`src/rtl/ece429_writeback.sv`:
```
// ece429_writeback: MEM/WB pipeline register, load formatting, register-file
// write port, WB bypass, retired-instruction counter and halt control.
// Data buses are big-endian: bit 0 is the MSB, byte k sits at [8k:8k+7].
module ece429_writeback (
  input  logic        clock,
  input  logic        reset,
  input  logic        mem_valid,
  input  logic [0:4]  mem_rd,
  input  logic        mem_rwe,
  input  logic        mem_is_load,
  input  logic [0:1]  mem_load_size,
  input  logic        mem_load_unsigned,
  input  logic [0:1]  mem_addr_lo,
  input  logic [0:31] mem_alu_result,
  input  logic [0:31] mem_load_data,
  input  logic        mem_halt,
  input  logic        wb_stall,
  output logic        mem_ready,
  output logic [0:4]  rdOut,
  output logic [0:31] rd_dataOut,
  output logic        rweOut,
  output logic        fwd_valid,
  output logic [0:4]  fwd_rd,
  output logic [0:31] fwd_data,
  output logic        halted,
  output logic        misalign_err,
  output logic [0:31] retired
);

  typedef enum logic {
    RUN    = 1'b0,
    HALTED = 1'b1
  } wbStateT;

  wbStateT     state;
  wbStateT     nextState;

  // MEM/WB pipeline register
  logic        wbValid;
  logic [0:4]  wbRd;
  logic        wbRwe;
  logic        wbHalt;
  logic [0:31] wbData;

  logic        misalignFlag;
  logic [0:31] retiredCount;

  // Formatted capture values
  logic [0:7]  loadByte;
  logic [0:15] loadHalf;
  logic [0:31] loadValue;
  logic        loadMisaligned;
  logic        capMisaligned;
  logic [0:31] capData;

  logic        haltPending;
  logic        inRun;
  logic        retireNow;
  logic        writeQual;

  // Load formatting and alignment check on the incoming MEM result.
  // NOTE: every signal written here gets a default first so no latch is inferred.
  always_comb begin
    loadByte       = mem_load_data[0:7];
    loadHalf       = mem_load_data[0:15];
    loadValue      = mem_load_data;
    loadMisaligned = 1'b0;
    case (mem_addr_lo)
      2'd0:    loadByte = mem_load_data[0:7];
      2'd1:    loadByte = mem_load_data[8:15];
      2'd2:    loadByte = mem_load_data[16:23];
      default: loadByte = mem_load_data[24:31];
    endcase
    // Half selection follows address bit 1, which is addr_lo[0] in this bit order.
    if (mem_addr_lo[0]) begin
      loadHalf = mem_load_data[16:31];
    end
    case (mem_load_size)
      2'b00: begin
        loadValue = {{24{!mem_load_unsigned && loadByte[0]}}, loadByte};
      end
      2'b01: begin
        loadValue      = {{16{!mem_load_unsigned && loadHalf[0]}}, loadHalf};
        loadMisaligned = mem_addr_lo[1];
      end
      default: begin
        loadValue      = mem_load_data;
        loadMisaligned = (mem_addr_lo != 2'b00);
      end
    endcase
  end

  assign capMisaligned = mem_valid && mem_is_load && loadMisaligned;
  assign capData       = mem_is_load ? loadValue : mem_alu_result;

  assign inRun       = (state == RUN);
  assign haltPending = wbValid && wbHalt;
  assign mem_ready   = inRun && !wb_stall && !haltPending;
  assign retireNow   = wbValid && !wb_stall && inRun;

  // Next-state logic: a retiring halt entry (halt or misaligned load) stops the pipe.
  always_comb begin
    nextState = state;
    if (inRun && retireNow && wbHalt) begin
      nextState = HALTED;
    end
  end

  // State register; only reset leaves HALTED.
  // NOTE: sequential state uses non-blocking assignments so every flop samples pre-edge values.
  always_ff @(posedge clock) begin
    if (reset) begin
      state <= RUN;
    end else begin
      state <= nextState;
    end
  end

  // MEM/WB register: reset and retiring halts clear it, a stall holds it,
  // otherwise it captures the MEM stage (a bubble when nothing is offered).
  always_ff @(posedge clock) begin
    if (reset) begin
      wbValid <= 1'b0;
      wbRd    <= '0;
      wbRwe   <= 1'b0;
      wbHalt  <= 1'b0;
      wbData  <= '0;
    end else if (wb_stall) begin
      wbValid <= wbValid;
    end else if (mem_ready) begin
      wbValid <= mem_valid;
      wbRd    <= mem_rd;
      wbRwe   <= mem_rwe && !capMisaligned;
      wbHalt  <= mem_halt || capMisaligned;
      wbData  <= capData;
    end else begin
      wbValid <= 1'b0;
      wbRd    <= '0;
      wbRwe   <= 1'b0;
      wbHalt  <= 1'b0;
      wbData  <= '0;
    end
  end

  // Sticky misalignment flag, set when a misaligned load is captured.
  always_ff @(posedge clock) begin
    if (reset) begin
      misalignFlag <= 1'b0;
    end else if (mem_ready && capMisaligned) begin
      misalignFlag <= 1'b1;
    end
  end

  // Retired-instruction counter; wraps naturally at 32 bits.
  always_ff @(posedge clock) begin
    if (reset) begin
      retiredCount <= '0;
    end else if (retireNow) begin
      retiredCount <= retiredCount + 32'd1;
    end
  end

  // Write port and bypass share one qualification; r0 is never written.
  assign writeQual    = wbValid && wbRwe && (wbRd != 5'd0) && inRun;
  assign rdOut        = wbRd;
  assign rd_dataOut   = wbData;
  assign rweOut       = writeQual;
  assign fwd_valid    = writeQual;
  assign fwd_rd       = wbRd;
  assign fwd_data     = wbData;
  assign halted       = (state == HALTED);
  assign misalign_err = misalignFlag;
  assign retired      = retiredCount;

endmodule

```
`config.mk`:
```
export PLATFORM = asap7
export DESIGN_NAME = ece429_writeback
export DESIGN_NICKNAME = d
export VERILOG_FILES = /design/src/rtl/ece429_writeback.sv
export SDC_FILE = /design/constraint.sdc
export NUM_CORES = 1
export LEC_CHECK = 0
export BUFFER_PORTS_ARGS = -buffer_cell BUFx2_ASAP7_75t_R
export CORE_ASPECT_RATIO = 1.2
export CORE_MARGIN = 1.2
export CORE_UTILIZATION = 40
export CORNER = TC
export DETAILED_ROUTE_END_ITERATION = 6
export PLACE_DENSITY = 0.63
export SLEW_MARGIN = 0
export SYNTH_ARGS = -nofsm -noshare
export SYNTH_HDL_FRONTEND = slang
export SYNTH_SLANG_ARGS = --single-unit
```
`constraint.sdc`:
```
# times in ps, capacitances in fF
create_clock -name clock -period 340 [get_ports clock]
set_clock_uncertainty 15 [all_clocks]
set_input_delay 68 -clock clock [delete_from_list [all_inputs] [get_ports clock]]
set_output_delay 68 -clock clock [all_outputs]
set_load 1 [all_outputs]
```
==> results by group, run 1 <==
Outcome
  • Status: completed

Routing
  • WL final: 1740 um
  • Post-route DRC: 0
  • Vias per cell: 6.65
  • Final ANT Viol Nets: 0
  • Via count: 5,578
  • M4 WL: 196 um
  • Drt wl/cell: 2.07 um
  • M3 wire len: 832 um
  • Top Metal Used: M5
  • M2 Routed Length: 605 um
  • DR iter-0 viols: 98
  • DRT Pass-1 Iters: 3

CTS
  • Clock Tree Buf Depth: 2
  • Postcts setup bufs: 0
  • CTS tree: done
  • Clock Tree Root: BUFx4
  • Clock insertion delay at the later pin of the skew report: 64 ps
  • Post-CTS Hold Fix Bufs: 0
  • Clock Sinks: 74
  • Reg clk slew, reported paths: 24 ps
  • Htree depth: 3
  • Resized Gates After CTS: 0
  • CTS Buf Count: 9

Worst setup path
  • Worst setup SP type: register
  • Critical Path RT: 257 ps
  • WS Path Type: reg2out
  • CP Capture Type: output pin
  • FF-to-FF setup slack: 16 ps
  • Critical-path cell list: BUFx3 -> OA211x2 -> BUFx6f -> BUFx2
  • R2R depth: 5
  • CP Max Fanout: 26
  • FF-to-FF End: retired[9]
  • Slowest cell on crit path: DFFHQNx1
  • WP data arrival: 242 ps
  • Worst Path Buf+Inv: 3
  • Max incr delay on CP: 55 ps
  • Reg-to-Reg Start: retired[20]
  • Crit-path leading delay family: buffers and inverters

Layout
  • Fin cells: 839
  • Diodes inserted: 0
  • Area growth from synthesis to layout: 24.1%
  • Share of cells above drive strength 1: 44.8%
  • Cell area after layout: 84.3 um^2
  • Post-layout util: 50.7%
  • Fillers: 912
  • Final net count: 812

Synth
  • Seq/Total Area, Yosys: 31.8%
  • Mapped cell area: 67.9 um^2
  • Yosys warnings: 1
  • Cell taking the most area after synthesis: DFFHQNx1
  • Mapped Avg Cell Area: 0.119 um^2
  • Ys flop type: DFFHQNx1
  • Post-Syn Instances: 570
  • Async set-reset flop share out of synthesis: 0%
  • Top cells by area, synth: DFFHQNx1 32%, BUFx2 7.4%, OAI21x1 6.5%
  • Synthesized flop and latch total: 74
  • Syn Nets: 651
  • Synth unique cells: 33
  • Yosys top cell area share: 31.8%

Floorplanning
  • Die Area: 238 um^2
  • Die X-Extent: 14.3 um
  • Num rows: 52
  • Core area: 166 um^2
  • Initial core utilization: 40.9%
  • Ports: 192
  • Die height: 16.7 um

Power
  • Leakage: 76.1 nW
  • Power Density: 6840 mW/mm^2
  • Internal power: 0.413 mW
  • Net Sw Power: 0.163 mW
  • Comb power frac: 22.8%
  • Sw Share: 28.4%
  • Pwr Total: 0.576 mW
  • Clock power share: 29.6%
  • Sequential share of power: 47.6%
  • VDD IR-drop max: 2040 uV

Global route
  • First-pass GRT wire length: 2730 um
  • Total gr overflow: 0
  • GR Util All Layers: 8.82%
  • Number of global-route vias before repair: 5,485
  • Largest net degree at the start of global routing: 47

STA
  • Setup TNS: 0 ps
  • Tcrit/Tclk final: 95.7%
  • Fmax: 3070 MHz
  • Hold slack: 9.24 ps
  • Unrepaired setup endpoints after global routing: no
  • Relative slew margins: 66.9%
  • Slew Viols, Final: 0
  • Slew @ Worst Pin: 106 ps
  • Final worst slack: 14.6 ps
  • Fin. Hold Viols: 0
  • Minimum clock period: 325 ps
  • Setup Viol. Count Final: 0

Placed design
  • Placed inst area: 82.6 um^2
  • DP Cell Count: 824
  • Dpl hpwl: 1430 um
  • I/O Buffers: 191
  • Final Wtd Congestion: 0.550
  • Place WS: -10.9 ps

Run
  • Max_cap viols: 0

Worst hold path
  • Worst Hold Launch: mem_alu_result[3]
  • Hold EP: fwd_data[3]
  • Hold WC Path Type: in2reg
  • Hold path cells: 3
-- Yosys cell counts, types with 6 or more instances --
library cell,count
BUFx2,69
BUFx3,6
OA211x2,18
OAI22x1,16
AOI21x1,14
AOI221x1,6
DFFHQNx1,74
AND2x2,30
AO22x1,9
AND3x1,26
INVx1,86
NAND2x1,20
AO21x1,40
OR4x1,12
AOI211x1,16
OR2x2,6
OA21x2,18
XNOR2x2,9
NOR2x1,9
AO32x1,8
OAI21x1,38
OR3x1,22
-- sequential cells by signal (all words and copies together) (netlist names) --
signal,flops
misalign_err,1
wbHalt,1
wbValid,1
fwd_data,32
fwd_rd,5
wbRwe,1
retired,32
halted,1
-- placed cells by master (no fill, tap or decap), types with 2 or more instances in the layout --
cell      instances
AND2x2           30
AND3x1           26
AO21x1           40
AO22x1            9
AO32x1            8
AOI211x1         16
AOI21x1          14
AOI221x1          6
BUFx2           192
BUFx3            28
BUFx4             9
BUFx4f            3
BUFx6f            6
DFFHQNx1         74
INVx1            86
NAND2x1          20
NOR2x1            9
NOR3x1            2
OA211x2          18
OA21x2           18
OAI21x1          38
OAI22x1          16
OR2x2             6
OR3x1            22
OR4x1            12
OR4x2             3
OR5x1             5
XNOR2x2           9
-- layer usage --
metal	vias to the layer above	track usage [%]
M1	2251	-
M3	351	17.8
M5	0	3.78
M7	-	0
M4	109	4.47
M2	2867	17.1
M6	0	0
-- final cells by class --
cell class | instances | area, um^2 | area share (%)
Clock buffer | 14 | 1.55 | 1.83
Clock inverter | 1 | 0.0729 | 0.0865
Inverter | 86 | 3.76 | 4.46
Multi-Input combinational cell | 335 | 37.0 | 43.9
Sequential cell | 74 | 21.6 | 25.6
Tap cell | 104 | 3.03 | 3.60
Timing Repair Buffer | 225 | 17.2 | 20.5
-- cells by family after synthesis --
| group | share of synthesized area [%] |
|---|---|
| AOI/OAI and AO/OA | 33.4 |
| xor gates and xnor gates | 2.38 |
| buffers and inverters | 13.7 |
| DFF | 31.8 |
| and+or+nand+nor | 18.7 |
-- how the worst max path moves through the flow --
stage,start,to,slack [ps],cells after the start
after floorplan,retired[23],retired[1],11,5
after global routing,halted,fwd_valid,5,5
after global placement,wb_stall,retired[9],-9,7
after detailed placement,wb_stall,retired[9],-11,7
final,wbValid,mem_ready,15,4
after CTS,halted,fwd_valid,12,5
-- worst min-delay path: stages --
cell,delay [ps]
BUFx2,16
OAI21x1,12
OAI22x1,8
-- power groups by stage --
stage                     Sequential (mW)  Combinational (mW)  Clock, mW
after floorplan                     0.285              0.0924          0
after global placement              0.285               0.133          0
after detailed placement            0.285               0.133          0
after CTS                           0.274               0.133      0.172
after global routing                0.275               0.139      0.181
final                               0.274               0.132      0.170
(Power assumes the default switching activity.)
==> run 2: changes to the inputs <==
Settings changed: CORE_ASPECT_RATIO 1.2 to default.
==> results by group, run 2 (synthesized netlist as in run 1, its figures left out) <==
Outcome
  • Status: completed (unchanged)

CTS
  • Clock Sinks: 74 (unchanged)
  • Reg clk slew, reported paths: 23 ps (was 24 ps)
  • Post-CTS Hold Fix Bufs: 0 (unchanged)
  • Postcts setup bufs: 0 (unchanged)
  • Clock insertion delay at the later pin of the skew report: 63 ps (was 64 ps)
  • Resized Gates After CTS: 0 (unchanged)
  • CTS tree: done (unchanged)
  • CTS Buf Count: 9 (unchanged)
  • Htree depth: 3 (unchanged)
  • Clock Tree Buf Depth: 2 (unchanged)
  • Clock Tree Root: BUFx4 (unchanged)

STA
  • Tcrit/Tclk final: 96.3% (was 95.7%)
  • Fmax: 3060 MHz (was 3070 MHz)
  • Minimum clock period: 327 ps (was 325 ps)
  • Slew @ Worst Pin: 112 ps (was 106 ps)
  • Fin. Hold Viols: 0 (unchanged)
  • Slew Viols, Final: 0 (unchanged)
  • Unrepaired setup endpoints after global routing: no (unchanged)
  • Final worst slack: 12.7 ps (was 14.6 ps)
  • Setup Viol. Count Final: 0 (unchanged)
  • Setup TNS: 0 ps (unchanged)
  • Relative slew margins: 64.9% (was 66.9%)

Placed design
  • I/O Buffers: 191 (unchanged)
  • Final Wtd Congestion: 0.550 (about the same)
  • Placed inst area: 81.8 um^2 (was 82.6 um^2)
  • Place WS: 7.93 ps (was -10.9 ps)
  • Dpl hpwl: 1420 um (was 1430 um)

Worst setup path
  • CP Max Fanout: 22 (was 26)
  • Crit-path leading delay family: compound AO/OA/AOI/OAI gates (was buffers and inverters)
  • CP Capture Type: output pin (unchanged)
  • Crit. Startpoint: wbValid (unchanged)
  • Critical Path RT: 257 ps (about the same)
  • Reg-to-Reg Start: retired[20] (unchanged)
  • Slowest cell on crit path: OA211x2 (was DFFHQNx1)
  • Critical-path cell list: BUFx3 -> OA211x2 -> BUFx3 (was BUFx3 -> OA211x2 -> BUFx6f -> BUFx2)
  • Worst setup SP type: register (unchanged)
  • Max incr delay on CP: 60 ps (was 55 ps)
  • Worst Path Buf+Inv: 2 (was 3)
  • Levels on crit path: 3 (was 4)
  • WP data arrival: 244 ps (was 242 ps)
  • WS Path Type: reg2out (unchanged)
  • R2R depth: 5 (unchanged)
  • Most common cell on crit path: BUFx3
  • FF-to-FF setup slack: 17 ps (was 16 ps)

Floorplanning
  • Die height: 15.4 um (was 16.7 um)
  • Num rows: 47 (was 52)
  • Core area: 164 um^2 (was 166 um^2)
  • Initial core utilization: 41.3% (was 40.9%)
  • Die X-Extent: 15.4 um (was 14.3 um)
  • Ports: 192 (unchanged)
  • Die Area: 238 um^2 (about the same)

Worst hold path
  • Hold WC Path Type: in2reg (unchanged)
  • Hold path cells: 3 (unchanged)
  • Worst Hold Launch: mem_alu_result[3] (unchanged)

Run
  • Max_cap viols: 0 (unchanged)

Layout
  • Share of cells above drive strength 1: 44.5% (was 44.8%)
  • Diodes inserted: 0 (unchanged)
  • Most frequent cells in the layout: 191 x BUFx2, 86 x INVx1, 74 x DFFHQNx1, 40 x AO21x1, 38 x OAI21x1 (was 192 x BUFx2, 86 x INVx1, 74 x DFFHQNx1, 40 x AO21x1, 38 x OAI21x1)
  • Final net count: 809 (was 812)
  • Cell area after layout: 83.5 um^2 (was 84.3 um^2)
  • Commonest non-fill, non-tap cell in the layout: BUFx2 (unchanged)
  • Area growth from synthesis to layout: 23.0% (was 24.1%)

Global route
  • GR Util All Layers: 8.84% (was 8.82%)
  • Number of global-route vias before repair: 5,519 (was 5,485)
  • Total gr overflow: 0 (unchanged)
  • First-pass GRT wire length: 2740 um (was 2730 um)
  • Largest net degree at the start of global routing: 47 (unchanged)

Routing
  • DR iter-0 viols: 111 (was 98)
  • DRT Pass-1 Iters: 4 (was 3)
  • WL final: 1770 um (was 1740 um)
  • Vias per cell: 6.94 (was 6.65)
  • Via count: 5,722 (was 5,578)
  • Final ANT Viol Nets: 0 (unchanged)
  • Post-route DRC: 0 (unchanged)
  • Drt wl/cell: 2.15 um (was 2.07 um)

Power
  • VDD IR-drop max: 1740 uV (was 2040 uV)
  • Power Density: 7040 mW/mm^2 (was 6840 mW/mm^2)
  • Leakage: 75.3 nW (was 76.1 nW)
[run 2: cell types whose count changed in the layout (fill, tap and decap cells not counted), sizes merged]
cell  before  now
BUF      239  235
[run 2: power by group]
| part | total (mW) | switching, mW | internal, mW |
|---|---|---|---|
| Clock | 0.183 | 0.0912 | 0.0916 |
| Sequential | 0.274 | 0.00531 | 0.269 |
| Combinational | 0.131 | 0.0680 | 0.0629 |
[run 2: area by class of cell]
type,instances,area (um^2)
Inverter,86,3.76
Clock inverter,1,0.0729
Sequential cell,74,21.6
Multi-Input combinational cell,335,37.0
Timing Repair Buffer,222,16.7
Fill cell,945,80.9
Tap cell,94,2.74
Clock buffer,13,1.66
[run 2: worst paths after layout]
| check | to |
|---|---|
| setup / recovery | mem_ready |
| hold / removal | fwd_data[3] |
| setup reg to reg | retired[10] |
| hold reg to reg | fwd_data[7] |
[run 2: per-layer routing]
metal,wire length (um),GRT usage (%),vias to the layer above
M7,0,0,-
M6,0,0,0
M5,111,3.90,0
M4,198,3.85,120
M3,820,17.4,388
M2,639,18.1,2969
M1,-,-,2245
[run 2: stage by stage]
stage / cells / util (%) / hold WS, ps / power [mW]
finish: 825 / 50.8 / 11.3 / 0.588
global route: 825 / 50.8 / 6.48 / 0.606
CTS: 825 / 50.8 / 8.13 / 0.592
detailed placement: 811 / 49.7 / 36.9 / 0.417
global placement: 811 / 49.7 / 37.0 / 0.416
floorplan: 570 / - / 35.6 / 0.377
[run 2: worst reg2reg max path, delay by kind of cell (launching register included)]
kind	cells	stage delay [ps]
simple gates	3	186
flops	1	60
compound gates	2	51
==> run 3: changes to the inputs <==
Settings changed: ABC_AREA from default to 1, CTS_CLUSTER_DIAMETER from default to 15.
==> results by group, run 3 <==
Synth
  • Synthesized flop and latch total: 74 (unchanged)
  • Post-Syn Instances: 639 (was 570)
  • Synth unique cells: 34 (was 33)
  • Mapped cell area: 71.8 um^2 (was 67.9 um^2)
  • Top cells by area, synth: DFFHQNx1 30%, AOI21x1 8.8%, NAND2x1 7.6% (was DFFHQNx1 32%, BUFx2 7.4%, OAI21x1 6.5%)
  • Seq/Total Area, Yosys: 30.1% (was 31.8%)
  • Ys flop type: DFFHQNx1 (unchanged)
  • Yosys top cell area share: 30.1% (was 31.8%)
  • Syn Nets: 720 (was 651)
  • Mapped Avg Cell Area: 0.112 um^2 (was 0.119 um^2)
  • Async set-reset flop share out of synthesis: 0% (unchanged)
  • Synth cell count leaders: 114 x INVx1, 74 x DFFHQNx1, 67 x BUFx2 (was 86 x INVx1, 74 x DFFHQNx1, 69 x BUFx2)
  • Cell taking the most area after synthesis: DFFHQNx1 (unchanged)
  • Most common cell in the netlist: INVx1 (unchanged)
  • Yosys warnings: 1 (unchanged)

Layout
  • Cell area after layout: 87.0 um^2 (was 83.5 um^2)
  • Most frequent cells in the layout: 191 x BUFx2, 113 x INVx1, 74 x DFFHQNx1, 62 x NAND2x1, 54 x AOI21x1 (was 191 x BUFx2, 86 x INVx1, 74 x DFFHQNx1, 40 x AO21x1, 38 x OAI21x1)
  • Commonest non-fill, non-tap cell in the layout: BUFx2 (unchanged)
  • Share of cells above drive strength 1: 39.7% (was 44.5%)
  • Reg area: 21.6 um^2 (unchanged)
  • Area growth from synthesis to layout: 21.2% (was 23.0%)
  • Footprint of the multi-input gates: 39.6 um^2 (was 37.0 um^2)
  • Fillers: 971 (was 945)
  • Fin cells: 887 (was 825)
  • Final net count: 865 (was 809)
  • Diodes inserted: 0 (unchanged)

CTS
  • Reg clk slew, reported paths: 27 ps (was 23 ps)
  • Postcts setup bufs: 0 (unchanged)
  • Resized Gates After CTS: 1 (was 0)
  • Clock insertion delay at the later pin of the skew report: 65 ps (was 63 ps)
  • CTS Buf Count: 9 (unchanged)
  • Htree depth: 3 (unchanged)
  • Clock Tree Root: BUFx4 (unchanged)
  • Clock Sinks: 74 (unchanged)
  • Clock Tree Buf Depth: 2 (unchanged)
  • Post-CTS Hold Fix Bufs: 0 (unchanged)
  • CTS tree: done (unchanged)

Power
  • Power Density: 7270 mW/mm^2 (was 7040 mW/mm^2)
  • VDD IR-drop max: 2370 uV (was 1740 uV)
  • Leakage: 75.0 nW (was 75.3 nW)

STA
  • Relative slew margins: 47.5% (was 64.9%)
  • Fmax: 3090 MHz (was 3060 MHz)
  • Setup TNS: 0 ps (unchanged)
  • Fin. Hold Viols: 0 (unchanged)
  • Hold slack: 4.96 ps (was 11.3 ps)
  • Slew Viols, Final: 0 (unchanged)
  • Slew @ Worst Pin: 168 ps (was 112 ps)
  • Tcrit/Tclk final: 95.2% (was 96.3%)
  • Unrepaired setup endpoints after global routing: no (unchanged)
  • Setup Viol. Count Final: 0 (unchanged)
  • Minimum clock period: 324 ps (was 327 ps)

Routing
  • M3 wire len: 803 um (was 820 um)
  • DR iter-0 viols: 127 (was 111)
  • Vias per cell: 6.55 (was 6.94)
  • WL final: 1780 um (was 1770 um)
  • Via count: 5,813 (was 5,722)
  • Post-route DRC: 0 (unchanged)
  • Drt wl/cell: 2.00 um (was 2.15 um)
  • M2 Routed Length: 627 um (was 639 um)
  • DRT Pass-1 Iters: 4 (unchanged)
  • Final ANT Viol Nets: 0 (unchanged)
  • M4 WL: 225 um (was 198 um)

Global route
  • GR Util All Layers: 8.79% (was 8.84%)
  • Largest net degree at the start of global routing: 41 (was 47)
  • First-pass GRT wire length: 2790 um (was 2740 um)
  • Number of global-route vias before repair: 5,727 (was 5,519)
  • Total gr overflow: 0 (unchanged)

Worst setup path
  • CP Capture Type: output pin (unchanged)
  • WS Path Type: reg2out (unchanged)
  • Max incr delay on CP: 74 ps (was 60 ps)
  • Levels on crit path: 4 (was 3)
  • FF-to-FF setup slack: 27 ps (was 17 ps)
  • R2R depth: 7 (was 5)
  • Reg-to-Reg Start: halted (was retired[20])
  • Critical-path cell list: NAND2x1 -> AO21x1 -> INVx2 -> BUFx2 (was BUFx3 -> OA211x2 -> BUFx3)
  • Crit. Startpoint: halted (was wbValid)
  • Worst Path Buf+Inv: 2 (unchanged)
  • WP data arrival: 241 ps (was 244 ps)
  • Worst setup SP type: register (unchanged)
  • CP Capture Point: mem_ready (unchanged)
  • Critical Path RT: 257 ps (about the same)
  • FF-to-FF End: retired[10] (unchanged)
  • CP Max Fanout: 11 (was 22)
  • Crit-path leading delay family: flip-flops (was compound AO/OA/AOI/OAI gates)
  • Slowest cell on crit path: DFFHQNx1 (was OA211x2)

Worst hold path
  • Hold WC Path Type: in2reg (unchanged)

Placed design
  • I/O Buffers: 191 (unchanged)
  • DP Cell Count: 871 (was 811)
  • Placed inst area: 84.5 um^2 (was 81.8 um^2)
  • Dpl hpwl: 1450 um (was 1420 um)
  • Final Wtd Congestion: 0.565 (was 0.550)

Floorplanning
  • Die X-Extent: 15.8 um (was 15.4 um)
  • Num rows: 49 (was 47)
  • Core area: 176 um^2 (was 164 um^2)
  • Die height: 15.8 um (was 15.4 um)
  • Initial core utilization: 40.7% (was 41.3%)
  • Ports: 192 (unchanged)
  • Die Area: 250 um^2 (was 238 um^2)

Run
  • Max_cap viols: 0 (unchanged)

Outcome
  • Status: completed (unchanged)
run 3: cell count changes in the layout (fill, tap and decap cells not counted), moves of 15 or more:
| cell | delta |
|---|---|
| NAND2x1 | +42 |
| AOI21x1 | +40 |
| INVx1 | +27 |
| OA21x2 | +23 |
| BUFx3 | -19 |
| OR3x1 | -17 |
| OAI22x1 | -16 |
| AOI211x1 | -15 |
| NOR2x1 | +15 |
| OA211x2 | -15 |
run 3: area by class of cell:
class                   instances  share of cell area [%]
multi-input cells             376                    45.5
flip-flops and latches         74                    24.8
clock inverters                 2                   0.486
repair buffers                205                    17.5
clock buffers                  14                    2.40
inverters                     118                    6.03
well taps                      98                    3.28
run 3: metal layers:
| layer | track usage, % | part of all wire (%) |
|---|---|---|
| M3 | 16.6 | 45 |
| M5 | 3.93 | 6.9 |
| M4 | 4.72 | 13 |
| M2 | 18.0 | 35 |
| M7 | 0 | 0 |
| M6 | 0 | 0 |
run 3: kinds of logic after synthesis:
family                 synth area share [%]
AOI/OAI and AO/OA                      30.9
DFF                                    30.1
buffers and inverters                  14.8
and+or+nand+nor                        24.2
run 3: worst min-delay path by stage:
stage                     startpoint          end  slack (ps)  cells past startpoint
final                          reset  retired[24]           5                      2
after global routing           reset  retired[24]           2                      2
after CTS                      reset  retired[24]           2                      2
after detailed placement  retired[5]   retired[5]          44                      1
after global placement    retired[5]   retired[5]          43                      1
after floorplan           retired[5]   retired[5]          41                      1
run 3: power breakdown:
| group | total, mW | internal (mW) | switching, mW |
|---|---|---|---|
| Clock | 0.223 | 0.123 | 0.100 |
| Combinational | 0.139 | 0.0640 | 0.0749 |
| Sequential | 0.271 | 0.268 | 0.00282 |
| Total | 0.632 | 0.455 | 0.178 |
run 3: per-stage QoR:
stage                     setup slack [ps]  util (%)  power, mW
after floorplan                       35.1         -      0.383
after global placement                11.8      47.9      0.420
after detailed placement              7.33      47.9      0.421
after CTS                             12.8      49.3      0.637
after global routing                  2.61      49.3      0.653
final                                 16.4      49.3      0.632
